## config.mk

```make
export PLATFORM = ihp-sg13g2
export DESIGN_NAME = recv_ctrl_uart
export DESIGN_NICKNAME = d
export VERILOG_FILES = /design/src/rtl/recv_ctrl_pkg.sv /design/src/rtl/uart_byte_fetch.sv /design/src/rtl/recv_ctrl_uart.sv
export SDC_FILE = /design/constraint.sdc
export NUM_CORES = 1
export LEC_CHECK = 0
export BUFFER_PORTS_ARGS = -buffer_cell sg13g2_buf_2
export CORE_UTILIZATION = 32
export CTS_CLUSTER_SIZE = 4
export DETAILED_ROUTE_END_ITERATION = 12
export MAX_ROUTING_LAYER = Metal4
export SYNTH_ARGS = -nofsm -noshare
export SYNTH_HDL_FRONTEND = slang
export SYNTH_SLANG_ARGS = --single-unit
```

## constraint.sdc

```tcl
create_clock -name clk -period 4.25 [get_ports clk]
set_input_delay 0.425 -clock clk [delete_from_list [all_inputs] [get_ports clk]]
set_output_delay 0.425 -clock clk [all_outputs]
set_load 0.005 [all_outputs]
```

## src/rtl/recv_ctrl_pkg.sv

```systemverilog
// Shared definitions for the UART command-frame receiver.
//   - Frame header bytes and command codes
//   - Default payload depth
//   - Frame-parser state encoding
//   - Saturating 8-bit increment helper for error counters
package recv_ctrl_pkg;

  localparam int unsigned MaxLenDefault  = 16;
  localparam int unsigned TimeoutDefault = 110592;  // 1 ms at 110.592 MHz

  localparam logic [7:0] Hdr0Default    = 8'hEB;
  localparam logic [7:0] Hdr1Default    = 8'h90;
  localparam logic [7:0] CmdBaudDefault = 8'h01;

  typedef enum logic [2:0] {
    StH0,
    StH1,
    StCmd,
    StLen,
    StData,
    StChk
  } rx_state_e;

  function automatic logic [7:0] sat_inc8(input logic [7:0] val);
    return (val == 8'hFF) ? val : val + 8'd1;
  endfunction

endpackage

```

## src/rtl/uart_byte_fetch.sv

```systemverilog
// Read handshake for a non-showahead byte FIFO.
//   clk_i / rst_ni   : clock, synchronous active-low reset
//   ena_i            : allow new reads (a read already issued still completes)
//   fifo_empty_i     : FIFO empty flag
//   fifo_ren_o       : FIFO read strobe, never asserted while empty
//   fifo_rdata_i     : FIFO data, valid the cycle after the strobe
//   byte_o/byte_vld_o: fetched byte and its one-cycle valid
// At most one byte every two cycles: a new strobe waits for the pending one to land.
module uart_byte_fetch (
  input  logic       clk_i,
  input  logic       rst_ni,
  input  logic       ena_i,
  input  logic       fifo_empty_i,
  output logic       fifo_ren_o,
  input  logic [7:0] fifo_rdata_i,
  output logic [7:0] byte_o,
  output logic       byte_vld_o
);

  logic rd_pend_d, rd_pend_q;

  always_comb begin
    // Gated by reset so no byte is pulled from the FIFO while it would be discarded.
    fifo_ren_o = rst_ni & ena_i & ~fifo_empty_i & ~rd_pend_q;
    rd_pend_d  = fifo_ren_o;
  end

  always_ff @(posedge clk_i) begin
    if (!rst_ni) begin
      rd_pend_q <= 1'b0;
    end else begin
      rd_pend_q <= rd_pend_d;
    end
  end

  assign byte_o     = fifo_rdata_i;
  assign byte_vld_o = rd_pend_q;

endmodule

```

## src/rtl/recv_ctrl_uart.sv

```systemverilog
// UART command-frame receiver.
// Frame: HDR0 HDR1 CMD LEN PAYLOAD[LEN] CHK, CHK = 8-bit sum of CMD, LEN and payload.
//   clk, rst (sync active-low), ena       : clock, reset, fetch/timeout enable
//   rx_fifo_empty/ren/rdata               : non-showahead RX FIFO read port
//   cmd_valid, cmd_code, cmd_len          : pulse and header of last good frame
//   cmd_raddr -> cmd_rdata                : combinational read of the shadow payload buffer
//   latch_baud, baud_word                 : baud-change command result
//   chk_err_cnt, frm_err                  : saturating checksum error count, error pulse
module recv_ctrl_uart
  import recv_ctrl_pkg::*;
#(
  parameter int unsigned MAX_LEN  = MaxLenDefault,
  parameter int unsigned TIMEOUT  = TimeoutDefault,
  parameter logic [7:0]  HDR0     = Hdr0Default,
  parameter logic [7:0]  HDR1     = Hdr1Default,
  parameter logic [7:0]  CMD_BAUD = CmdBaudDefault
) (
  input  logic                       clk,
  input  logic                       rst,
  input  logic                       ena,
  input  logic                       rx_fifo_empty,
  output logic                       rx_fifo_ren,
  input  logic [7:0]                 rx_fifo_rdata,
  output logic                       cmd_valid,
  output logic [7:0]                 cmd_code,
  output logic [7:0]                 cmd_len,
  input  logic [$clog2(MAX_LEN)-1:0] cmd_raddr,
  output logic [7:0]                 cmd_rdata,
  output logic                       latch_baud,
  output logic [15:0]                baud_word,
  output logic [7:0]                 chk_err_cnt,
  output logic                       frm_err
);

  localparam int unsigned AW = $clog2(MAX_LEN);
  localparam int unsigned TW = $clog2(TIMEOUT);
  localparam logic [TW-1:0] TmoLast = TW'(TIMEOUT - 1);

  logic [7:0] rx_byte;
  logic       byte_vld;

  uart_byte_fetch u_fetch (
    .clk_i        (clk),
    .rst_ni       (rst),
    .ena_i        (ena),
    .fifo_empty_i (rx_fifo_empty),
    .fifo_ren_o   (rx_fifo_ren),
    .fifo_rdata_i (rx_fifo_rdata),
    .byte_o       (rx_byte),
    .byte_vld_o   (byte_vld)
  );

  rx_state_e     state_d, state_q;
  logic [7:0]    idx_d, idx_q;
  logic [7:0]    len_d, len_q;
  logic [7:0]    code_d, code_q;
  logic [7:0]    sum_d, sum_q;
  logic [TW-1:0] tmo_d, tmo_q;

  logic          cmd_valid_d, cmd_valid_q;
  logic          frm_err_d, frm_err_q;
  logic          latch_baud_d, latch_baud_q;
  logic [7:0]    cmd_code_d, cmd_code_q;
  logic [7:0]    cmd_len_d, cmd_len_q;
  logic [15:0]   baud_word_d, baud_word_q;
  logic [7:0]    chk_err_cnt_d, chk_err_cnt_q;

  // Payload is assembled in work_buf and only copied to out_buf on a good checksum,
  // so readers of out_buf never see a partially received frame.
  logic [7:0]    work_buf_q [MAX_LEN];
  logic [7:0]    out_buf_q  [MAX_LEN];
  logic          work_we;
  logic          out_load;

  always_comb begin
    state_d       = state_q;
    idx_d         = idx_q;
    len_d         = len_q;
    code_d        = code_q;
    sum_d         = sum_q;
    tmo_d         = tmo_q;
    cmd_valid_d   = 1'b0;
    frm_err_d     = 1'b0;
    latch_baud_d  = 1'b0;
    cmd_code_d    = cmd_code_q;
    cmd_len_d     = cmd_len_q;
    baud_word_d   = baud_word_q;
    chk_err_cnt_d = chk_err_cnt_q;
    work_we       = 1'b0;
    out_load      = 1'b0;

    if (byte_vld) begin
      // A consumed byte always wins over a coincident timeout.
      tmo_d = '0;
      unique case (state_q)
        StH0: begin
          if (rx_byte == HDR0) state_d = StH1;
        end
        StH1: begin
          if (rx_byte == HDR1) begin
            state_d = StCmd;
          end else if (rx_byte != HDR0) begin
            state_d = StH0;
          end
        end
        StCmd: begin
          code_d  = rx_byte;
          sum_d   = rx_byte;
          state_d = StLen;
        end
        StLen: begin
          len_d = rx_byte;
          sum_d = sum_q + rx_byte;
          if ({24'd0, rx_byte} > MAX_LEN) begin
            frm_err_d = 1'b1;
            state_d   = StH0;
          end else if (rx_byte == 8'd0) begin
            state_d = StChk;
          end else begin
            idx_d   = 8'd0;
            state_d = StData;
          end
        end
        StData: begin
          work_we = 1'b1;
          sum_d   = sum_q + rx_byte;
          if (idx_q == len_q - 8'd1) begin
            state_d = StChk;
          end else begin
            idx_d = idx_q + 8'd1;
          end
        end
        StChk: begin
          if (rx_byte == sum_q) begin
            out_load    = 1'b1;
            cmd_valid_d = 1'b1;
            cmd_code_d  = code_q;
            cmd_len_d   = len_q;
            if (code_q == CMD_BAUD && len_q == 8'd2) begin
              latch_baud_d = 1'b1;
              baud_word_d  = {work_buf_q[0], work_buf_q[1]};
            end
          end else begin
            frm_err_d     = 1'b1;
            chk_err_cnt_d = sat_inc8(chk_err_cnt_q);
          end
          state_d = StH0;
        end
        default: state_d = StH0;
      endcase
    end else if (state_q == StH0) begin
      tmo_d = '0;
    end else if (ena) begin
      if (tmo_q == TmoLast) begin
        tmo_d     = '0;
        frm_err_d = 1'b1;
        state_d   = StH0;
      end else begin
        tmo_d = tmo_q + 1'b1;
      end
    end
  end

  always_ff @(posedge clk) begin
    if (!rst) begin
      state_q       <= StH0;
      idx_q         <= '0;
      len_q         <= '0;
      code_q        <= '0;
      sum_q         <= '0;
      tmo_q         <= '0;
      cmd_valid_q   <= 1'b0;
      frm_err_q     <= 1'b0;
      latch_baud_q  <= 1'b0;
      cmd_code_q    <= '0;
      cmd_len_q     <= '0;
      baud_word_q   <= '0;
      chk_err_cnt_q <= '0;
      for (int unsigned i = 0; i < MAX_LEN; i++) begin
        work_buf_q[i] <= '0;
        out_buf_q[i]  <= '0;
      end
    end else begin
      state_q       <= state_d;
      idx_q         <= idx_d;
      len_q         <= len_d;
      code_q        <= code_d;
      sum_q         <= sum_d;
      tmo_q         <= tmo_d;
      cmd_valid_q   <= cmd_valid_d;
      frm_err_q     <= frm_err_d;
      latch_baud_q  <= latch_baud_d;
      cmd_code_q    <= cmd_code_d;
      cmd_len_q     <= cmd_len_d;
      baud_word_q   <= baud_word_d;
      chk_err_cnt_q <= chk_err_cnt_d;
      if (work_we) work_buf_q[idx_q[AW-1:0]] <= rx_byte;
      if (out_load) begin
        for (int unsigned i = 0; i < MAX_LEN; i++) begin
          out_buf_q[i] <= work_buf_q[i];
        end
      end
    end
  end

  always_comb begin
    cmd_rdata = 8'd0;
    if (32'(cmd_raddr) < MAX_LEN) cmd_rdata = out_buf_q[cmd_raddr];
  end

  assign cmd_valid   = cmd_valid_q;
  assign frm_err     = frm_err_q;
  assign latch_baud  = latch_baud_q;
  assign cmd_code    = cmd_code_q;
  assign cmd_len     = cmd_len_q;
  assign baud_word   = baud_word_q;
  assign chk_err_cnt = chk_err_cnt_q;

endmodule
```

-- Yosys cells after proc, flatten, opt, wreduce, memory -nomap -nowiden
Memories as Yosys holds them, arrays and structs flattened.
Cells that the tools add are included.
- $add $sub $neg: 5
- magnitude comparators: 1
- equal/unequal tests: 21
- mux-type cells: 56
- bitwise operators: 24
- reduce and logical (&&, ||, !) cells: 19
- operators by type and width (kind ; count):
    $mux 8 ; 20
    $pmux 8 s2 ; 2
    $mux 3 ; 9
    $eq 8x8->1 const B ; 3
    $mux 1 ; 21
    $add 17x1->17 const B ; 1
    $eq 17x17->1 const B ; 1
    $mux 17 ; 1
    $add 8x1->8 const B ; 2
    $eq 8x8->1 ; 2
    $or 1x1->1 ; 16
    $pmux 3 s5 ; 1
    $reduce_and 4->1 ; 3
    $add 8x8->8 ; 1
    $eq 8x1->1 const B ; 1
    $eq 8x2->1 const B ; 1
    $gt 8x5->1 const B ; 1
    $logic_not 8->1 ; 1
    $ne 2x2->1 const B ; 4
    $ne 8x8->1 const B ; 1
    $reduce_bool 2->1 ; 4
    $reduce_or 8->1 ; 1
    $sub 8x1->8 const B ; 1
    $eq 3x2->1 const B ; 2
    17 further kinds ; 26
- flip-flop bits (word level): 96
- bits in writable memories: 256
- bits of input ports: 16
- output and inout bits: 52
- logic and storage cells: 142
- memories: 2
- memories (memory ; depth ; bits a word ; rd ports ; clocked after memory_dff ; write ports ; RTL line ; source):
    out_buf_q ; 16 ; 8 ; 1 ; 0 ; 16 ; recv_ctrl_uart.sv:71 ; logic [7:0] out_buf_q [MAX_LEN];
    work_buf_q ; 16 ; 8 ; 16 ; 0 ; 16 ; recv_ctrl_uart.sv:70 ; logic [7:0] work_buf_q [MAX_LEN];

-- Longest topological paths before layout
Gate-level depths: netlist of run 1.
- depth in word-level cells: 8
- gate-level depth with buffers: 13
- depth with buffers taken out: 7

-- Cells and area by module
From an unflattened synthesis of run 1, not the netlist that was laid out.
- cells, all modules: 1722
- area, all modules: 31951.3 µm²
- by module, submodules not included (module ; instances ; cells an instance ; area an instance (µm²) ; sequential area each (µm²)):
    recv_ctrl_uart ; 1 ; 1709 ; 31793.5 ; 17195.1
    uart_byte_fetch ; 1 ; 13 ; 157.9 ; 49.0

-- Worst setup path before layout of run 1
Ideal clock, no wire load.
- path kind: input port to output port
- start point: in cmd_raddr[2]
- end point: out cmd_rdata[0]
- arrival: 1418 ps
- data required time: 3825 ps
- slack: 2407 ps
- cell stages on the path: 4
- buffers on the path: 2
- path through: buf_1 buf_1 mux4_1 mux4_1
- word-level cells in the longest chain between the ends: 1
- ends and longest elaborated chain (item ; RTL line ; source):
    start, declared ; recv_ctrl_uart.sv:27 ; input logic [$clog2(MAX_LEN)-1:0] cmd_raddr,
    $mem_v2 16x8 ; -- ;
    end, declared ; recv_ctrl_uart.sv:28 ; output logic [7:0] cmd_rdata,
Every way passes these cells.

==> results of run 1 <==
-- area by class of cell --
type / count / share of cell area
Multi-Input combinational cell: 1161 / 0.325
Timing Repair Buffer: 231 / 0.0452
Sequential cell: 352 / 0.434
Inverter: 25 / 0.00347
Clock buffer: 113 / 0.129
Tie cell: 352 / 0.0642
-- metal layers --
layer / routed length, um / vias to the layer above / GRT usage
Metal2: 30300 / 5556 / 0.144
Metal3: 27500 / 168 / 0.108
Metal5: 0 / - / -
Metal1: - / 6753 / -
Metal4: 1000 / 0 / 0.000749
-- path summary, 6_finish.rpt --
path                                         start                 end  slack (ns)
worst min-delay path                 rx_fifo_empty  u_fetch.byte_vld_o        0.23
worst max-delay path              rx_fifo_rdata[4]     out_buf_q[2][4]        1.81
worst max register to register  u_fetch.byte_vld_o     out_buf_q[2][4]        1.98
worst min register to register    work_buf_q[2][1]    work_buf_q[2][1]        0.29
-- power breakdown --
group | switching (mW) | internal, mW
registers | 0.000507 | 4.49
clock network | 1.36 | 3.84
logic | 0.119 | 0.0611
total | 1.48 | 8.40
-- synthesized netlist by cell type (all sizes together), types with 13 or more instances --
| master | count | share of area |
|---|---|---|
| nor4 | 18 | 0.0071 |
| nand2b | 20 | 0.0057 |
| or2 | 13 | 0.0037 |
| mux4 | 40 | 0.048 |
| and2 | 167 | 0.047 |
| o21ai | 170 | 0.048 |
| nand3 | 16 | 0.0045 |
| nor2 | 81 | 0.018 |
| mux2 | 166 | 0.094 |
| xnor2 | 21 | 0.0095 |
| nor3 | 21 | 0.0064 |
| a22oi | 14 | 0.0047 |
| dfrbpq | 352 | 0.54 |
| a21oi | 48 | 0.014 |
| nand2 | 313 | 0.071 |
| inv | 25 | 0.0043 |
| buf | 195 | 0.055 |
-- metrics by stage --
step	instances	instance area, sq um
final	2234	39800
after global routing	2234	39800
after CTS	2234	39800
after detailed placement	2121	34600
after global placement	2121	34600
after floorplan	2085	34600
-- sequential cells by signal, indices dropped and copies added (netlist names) --
name	cells
out_buf_q	128
work_buf_q	128
tmo_q	17
baud_word	16
chk_err_cnt	8
cmd_code	8
cmd_len	8
code_q	8
idx_q	8
len_q	8
sum_q	8
state_q	3
cmd_valid	1
frm_err	1
latch_baud	1
u_fetch.byte_vld_o	1
-- cells by family (layout without fill, tap and decap cells) --
group / after synthesis / count (layout) / synth area share
multiplexers: 206 / 206 / 0.142
other: 1 / 352 / 0.000226
AO/OA/AOI/OAI: 243 / 243 / 0.0715
flip-flops: 352 / 352 / 0.538
AND/OR/NAND/NOR: 679 / 679 / 0.175
XOR/XNOR: 33 / 33 / 0.0149
buffers and inverters: 220 / 369 / 0.0590
==> summary.md, run 1 <==
| Metric | Value |
|---|---|
| Status | complete, but fails checks |
| Violated checks | max-fanout violations |
| Max clock buf depth | 3 |
| Critical path buffers and inverters | 6 |
| Setup ws final | about 1.8 ns |
| Clock slew at reported path FFs | 0.02 ns |
| Layout cell share with drive strength beyond 1 | 0.0846 |
| Inserted Clock Buffers | 105 |
| Row cnt | 83 |
| DRC viols | 0 |
| Max-Slew Margin vs Limit | 0.675 |
| Worst slew pin tran | around 0.82 ns |
| Most frequent CP cell | buf_1 |
| Initial Util | 0.323 |
| Crit path max-delay cell type | or2_1 |
| I/O pin total | just under 70 |
| First-pass GRT wire length | 91500 um |
| Worst-path fanout max | 8 |
| CP top delay family | buffers and inverters |
| Worst path required time | between 4 and 5 ns |
| Stages on the worst setup path | 12 |
| Crit path cell chain | buf_2 > buf_1 > nand2_1 > a22oi_1 > nand4_1 > or2_1 > buf_1 > buf_1 > buf_1 > buf_1 > mux2_1 > and2_1 |
| Worst-Skew Late Latency | approximately 0.33 ns |
| Ys Warns | 1 |
| Nets | approximately 2200 |
| Hold Crit Depth | 2 |
| Sequential fraction of the synthesis area | 0.538 |
| Max incr delay on CP | 0.29 ns |
| P_leak | 3970 nW |
| Pwr Total | 9.88 mW |
| ANT nets after route | 0 |
| Well Taps | 0 |
| Worst Hold Slack | 0.233 ns |
| GRT Residual Overflow | 0 |
| H-tree depth | 4 |
| Die Ht | 351 um |
| Diode count | 0 |
| TritonRoute pass-1 iters | 5 |
| Largest net degree at the start of global routing | 17 |
| CTS resizes | 0 |
| Pwr dens | 248 mW/mm^2 |
| CORE AREA | 0.0991 sq mm |
| Distinct cells, synth | 36 |
| Routability Congestion | 0.621 |
| Initial drt markers | 618 |
| Type of the worst setup path | input port to flop |
| Peak Freq | around 410 MHz |
| Fin. max-slew vios | 0 |
| Seq cells post-synth | 352 |
| CP Launch Type | input port |
| Hold WC Path Type | input port to flop |
| Area of the multi-input gates | 0.0129 sq mm |
| WL per Instance | approximately 26 um |
| Ys flop type | dfrbpq_1 |
| TNS Setup | 0 ns |
| Die W | 351 um |
| Final setup vio count | 0 |
| Pre-CTS setup slack | 1.44 ns |
| GRT Resource Usage Total | 0.0861 |
| Pins over their fanout limit | 1 |
| Commonest cells after routing, fill and taps aside | dfrbpq_1 (352), tiehi (352), nand2_1 (312), o21ai_1 (170), and2_1 (167) |
| CTS Hold Bufs | 0 |
| DP HPWL | 44600 um |
| Tmin final | 2.44 ns |
| Critical Path Sink Type | flop |
| FF/Latch Area | around 0.017 sq mm |
| Post-CTS Setup Bufs | 0 |
| Reg2Reg Depth | 11 |
| Area grow syn2layout | 24.1% |
| Number of global-route vias before repair | around 13000 |
| Final period util | 0.574 |
| I/O Buffers | 67 |
| CTS sink count | 352 |
| Max cap viols | 0 |
| Peak VDD IR | 6.16 mV |
| Total wire length | 58800 um |
| Layout fillers | just under 6000 |
| Final Hold Vio Count | 0 |
| Crit path DAT | 2.64 ns |
| Avg Inst Size Synth | 18.5 sq um |
| RSZ-0062 raised after global routing | false |
| Synthesized area | 0.0321 sq mm |
| Core Util, Final | 0.401 |
| Root buf cell | buf_16 |
| CTS tree | built |
| Detailed-route via count | roughly 12000 |
| Die area | approximately 0.12 sq mm |
| Via/cell ratio | 5.59 |
| Synth Instances | approximately 1700 |
| Initial antenna violation count | 0 |
| Final setup skew | 0.0113 ns |
No activity file was read; power rests on OpenSTA's default activity.
==> run 2, diff against run 1 <==
==> constraint.sdc (replaced) <==
create_clock -name clk -period 2.5 [get_ports clk]
set_input_delay 0.25 -clock clk [delete_from_list [all_inputs] [get_ports clk]]
set_output_delay 0.25 -clock clk [all_outputs]
set_load 0.005 [all_outputs]
==> summary.md, run 2 (synthesis results as in run 1) <==
| Metric | Value |
|---|---|
| Initial antenna violation count | 0 |
| Crit path max-delay cell type | or2_1 |
| Number of global-route vias before repair | 13300 |
| Max-Slew Margin vs Limit | 0.740 |
| Worst slew pin tran | 0.653 ns |
| Root buf cell | buf_16 |
| Area grow syn2layout | 24.3% |
| Worst path required time | roughly 2.7 ns |
| Most frequent CP cell | buf_1 |
| Metal4 WL | 1340 um |
| Row cnt | 83 |
| Crit path cell chain | or2_1 > a22oi_1 > nand4_1 > or2_1 > buf_1 > buf_1 > buf_1 > mux2_1 > and2_1 |
| Placed instance count | between 2000 and 2500 |
| Pre-CTS setup slack | 0.315 ns |
| Initial drt markers | between 500 and 600 |
| Internal power | roughly 14 mW |
| Critical Path Sink Type | flop |
| Fin. max-slew vios | 0 |
| Final setup vio count | 0 |
| Metal3 wire len | 27300 um |
| Commonest cells after routing, fill and taps aside | dfrbpq_1 (352), tiehi (352), nand2_1 (312), o21ai_1 (170), and2_1 (167) |
| Final period util | 0.851 |
| Via/cell ratio | about 5.6 |
| Pwr Total | ~17 mW |
| GRT Resource Usage Total | 0.0859 |
| Layout cell share with drive strength beyond 1 | 0.0866 |
| RSZ-0062 raised after global routing | false |
| DRC viols | 0 |
| Placed cell areas | 0.0347 sq mm |
| Die Ht | 351 um |
| CTS tree | built |
| Clock power share | 0.526 |
| Well Taps | 0 |
| Clock slew at reported path FFs | about 0.02 ns |
| Detailed-route via count | between 10000 and 15000 |
| Nets | 2251 |
| Gate power share | 0.018 |
| ANT nets after route | 0 |
| Layout fillers | 5874 |
| Diode count | 0 |
| I/O Buffers | 67 |
| Finished Layout Cells | between 2000 and 2500 |
| Setup slack, reg-to-reg | about 0.37 ns |
| Worst Hold Slack | 0.141 ns |
| Initial Util | 0.323 |
| H-tree depth | 4 |
| DRT Metal2 WL | 30100 um |
| Worst-Skew Late Latency | 0.33 ns |
| Setup ws final | around 0.37 ns |
| Core Util, Final | 0.402 |
| CP Launch Type | flop |
| Inserted Clock Buffers | 105 |
| Pwr dens | 421 mW/mm^2 |
| Seq pwr share | 0.456 |
| Worst-path fanout max | 8 |
| Post-route cell area | approximately 0.040 sq mm |
| Largest registers | out_buf_q (128), work_buf_q (128), tmo_q (17) |
| Routability Congestion | about 0.62 |
| Hold WC Path Type | input port to flop |
| I/O pin total | 68 |
| GRT Residual Overflow | 0 |
| Switching Share | 0.149 |
| Final setup skew | ~0.0095 ns |
| Violated checks | max-fanout violations |
| DP HPWL | 44400 um |
| Max cap viols | 0 |
| Status | complete, but fails checks |
| Die W | approximately 350 um |
| CTS sink count | 352 |
| Peak VDD IR | 8.37 mV |
| Largest net degree at the start of global routing | 17 |
| Max incr delay on CP | 0.33 ns |
| NetSw | between 2 and 2.5 mW |
| Type of the worst setup path | flop to flop |
| WL per Instance | 26.2 um |
| First-pass GRT wire length | 91100 um |
| TNS Setup | 0 ns |
| Crit path DAT | 2.33 ns |
| Tmin final | between 2 and 2.5 ns |
| Total wire length | around 59000 um |
| Max clock buf depth | 3 |
| Pins over their fanout limit | 1 |
| Peak Freq | 470 MHz |
| Final Hold Vio Count | 0 |
| Die area | 0.124 sq mm |
| CORE AREA | 0.0991 sq mm |
| P_leak | roughly 4000 nW |
| TritonRoute pass-1 iters | 4 |
[run 2: power by group through the flow]
stage	logic, mW	registers (mW)	clock network (mW)
after global placement	0.295	7.69	0
after CTS	0.300	7.64	8.91
after detailed placement	0.297	7.69	0
after global routing	0.339	7.64	9.16
final	0.305	7.64	8.83
after floorplan	0.229	7.69	0
[run 2: path summary, 6_finish.rpt]
check                  endpoint        startpoint  cells past startpoint
max reg2reg    out_buf_q[14][1]          sum_q[5]                      9
min reg2reg    work_buf_q[3][6]  work_buf_q[3][6]                      2
min          u_fetch.byte_vld_o               ena                      3
max            out_buf_q[14][1]          sum_q[5]                      9
[run 2: metal layers]
layer | share of wire | up-vias | track usage
Metal3 | 0.47 | 220 | 0.108
Metal5 | 0 | - | -
Metal2 | 0.51 | 5494 | 0.144
Metal1 | - | 6792 | -
Metal4 | 0.023 | 0 | 0.000409
[run 2: layout make-up]
| cell class | count | area (sq um) | share of cell area |
|---|---|---|---|
| clock buffers | 113 | 5130 | 0.129 |
| inverters | 25 | 138 | 0.00346 |
| multi-input cells | 1161 | 12900 | 0.324 |
| flip-flops and latches | 352 | 17200 | 0.433 |
| tie cells | 352 | 2550 | 0.0641 |
| repair buffers | 238 | 1870 | 0.0469 |
[run 2: what timing repair did]
action,4_1_cts,5_1_grt
hold buffers,1,0
setup buffers,0,0
gates resized for setup,0,0
hold endpoints to repair,1,0
[run 2: critical path, delay by kind of cell, from the launching register on]
kind	cells	cell delay, ns
DFF	1	0.22
buffers and inverters	3	0.62
AOI/OAI and AO/OA	1	0.12
and+or+nand+nor	4	0.88
muxes	1	0.17
==> run 3, diff against run 2 <==
==> constraint.sdc (replaced) <==
create_clock -name clk -period 2.5 [get_ports clk]
set_input_delay 0.5 -clock clk [delete_from_list [all_inputs] [get_ports clk]]
set_output_delay 0.5 -clock clk [all_outputs]
set_load 0.005 [all_outputs]
==> summary.md, run 3 (synthesis results as in run 1) <==
| Metric | Value |
|---|---|
| Worst-path fanout max | 8 |
| Clock power share | 0.527 |
| Detailed-route via count | 12700 |
| Max-Slew Margin vs Limit | 0.746 |
| P_leak | around 4000 nW |
| Tmin final | 2.36 ns |
| RSZ-0062 raised after global routing | false |
| Max clock buf depth | 3 |
| Die area | 0.124 sq mm |
| Initial Util | 0.323 |
| Final setup skew | around 0.026 ns |
| Critical Path Sink Type | output port |
| NetSw | 2.53 mW |
| Final Hold Vio Count | 0 |
| Largest net degree at the start of global routing | 17 |
| Worst Setup SP | cmd_raddr[2] |
| GRT Residual Overflow | 0 |
| Post-CTS Setup Bufs | 0 |
| Diode count | 0 |
| Type of the worst setup path | input port to output port |
| Row cnt | 83 |
| CTS sink count | roughly 350 |
| I/O pin total | 68 |
| Gate power share | 0.018 |
| Status | complete, but fails checks |
| Area grow syn2layout | 24.7% |
| Hold WC Path Type | flop to flop |
| Largest registers | out_buf_q (128), work_buf_q (128), tmo_q (17) |
| CORE AREA | 0.0991 sq mm |
| Reg-to-Reg End | work_buf_q[13][6] |
| Crit path max-delay cell type | buf_1 |
| CTS tree | built |
| Final setup vio count | 0 |
| Routability Congestion | 0.625 |
| Max incr delay on CP | 0.44 ns |
| GRT Resource Usage Total | 0.0880 |
| TNS Setup | 0 ns |
| ANT nets after route | 0 |
| Clock slew at reported path FFs | 0.02 ns |
| Well Taps | 0 |
| TritonRoute pass-1 iters | 5 |
| CP Launch Type | input port |
| Inserted Clock Buffers | about 110 |
| Metal4 WL | ~1300 um |
| Internal power | 14.3 mW |
| Die Ht | 351 um |
| CTS resizes | 0 |
| Pins over their fanout limit | 1 |
| Metal3 wire len | roughly 29000 um |
| DRC viols | 0 |
| DRT Metal2 WL | 29600 um |
| Violated checks | max-fanout violations |
| Placed cell areas | roughly 0.035 sq mm |
| Seq pwr share | 0.455 |
| Root buf cell | buf_16 |
| Post-route cell area | 0.0400 sq mm |
| Crit path DAT | 1.86 ns |
| Worst path required time | around 2.0 ns |
| Fin. max-slew vios | 0 |
| Worst-Skew Late Latency | ~0.34 ns |
| Crit path cell chain | buf_2 > buf_1 > mux4_1 > mux4_1 > buf_2 |
| Total wire length | 59700 um |
| Layout cell share with drive strength beyond 1 | 0.0887 |
| First-pass GRT wire length | 93700 um |
| Worst r2r src | state_q[0] |
| Switching Share | 0.151 |
| Initial drt markers | between 600 and 700 |
| Nets | 2264 |
| Via/cell ratio | 5.63 |
| DP HPWL | 45200 um |
| Setup crit end | cmd_rdata[3] |
| Peak Freq | 423 MHz |
| Peak VDD IR | 9.11 mV |
| Worst slew pin tran | 0.636 ns |
| Die W | 351 um |
| Number of global-route vias before repair | 13500 |
| Commonest cells after routing, fill and taps aside | dfrbpq_1 (352), tiehi (352), nand2_1 (312), buf_1 (173), o21ai_1 (170) |
| Final period util | 0.946 |
| Max cap viols | 0 |
| Reg2Reg Depth | 7 |
| Initial antenna violation count | 0 |
| Setup slack, reg-to-reg | around 0.6 ns |
| CTS Hold Bufs | 0 |
| Pwr dens | 421 mW/mm^2 |
| H-tree depth | 4 |
| WL per Instance | around 26 um |
| I/O Buffers | 67 |
==> run 3: worst min-delay path by stage <==
stage	from	to	slack (ns)	depth (start not counted)
6_report	work_buf_q[2][5]	work_buf_q[2][5]	0.29	2
5_1_grt	rx_fifo_empty	u_fetch.byte_vld_o	0.27	2
3_5_place_dp	work_buf_q[2][3]	work_buf_q[2][3]	0.29	2
3_3_place_gp	work_buf_q[2][5]	work_buf_q[2][5]	0.28	2
4_1_cts	rx_fifo_empty	u_fetch.byte_vld_o	0.25	2
2_1_floorplan	work_buf_q[15][0]	work_buf_q[15][0]	0.27	2
==> run 3: worst max-delay path, delay by kind of cell <==
family                 cells  cell delay, ns
buffers and inverters      3            0.71
muxes                      2            0.64
==> run 3: per-stage QoR <==
stage	setup WS, ns	power (mW)	instances	hold WS [ns]	util
finish	0.136	16.8	2254	0.292	0.403
global route	0.0531	17.2	2254	0.274	0.403
CTS	0.0911	16.9	2254	0.246	0.403
detailed placement	0.0976	8.00	2141	0.289	0.352
global placement	0.0951	8.00	2141	0.284	0.352
floorplan	0.507	7.92	2085	0.272	-
==> run 3: area by class of cell <==
class	count	area, sq um
repair buffers	251	1990
clock buffers	113	5130
flip-flops and latches	352	17200
fillers	5855	59100
tie cells	352	2550
multi-input cells	1161	12900
inverters	25	138
==> run 3: layer usage <==
metal | global-route usage | up-vias | share of wire
Metal5 | - | - | 0
Metal4 | 0.000885 | 0 | 0.022
Metal3 | 0.113 | 249 | 0.48
Metal2 | 0.144 | 5630 | 0.50
Metal1 | - | 6810 | -
==> run 3: power groups by stage <==
stage	clock [mW]	sequential, mW	combinational [mW]
CTS	8.93	7.64	0.304
global placement	0	7.69	0.301
global route	9.20	7.64	0.346
floorplan	0	7.69	0.229
finish	8.86	7.64	0.311
detailed placement	0	7.69	0.302
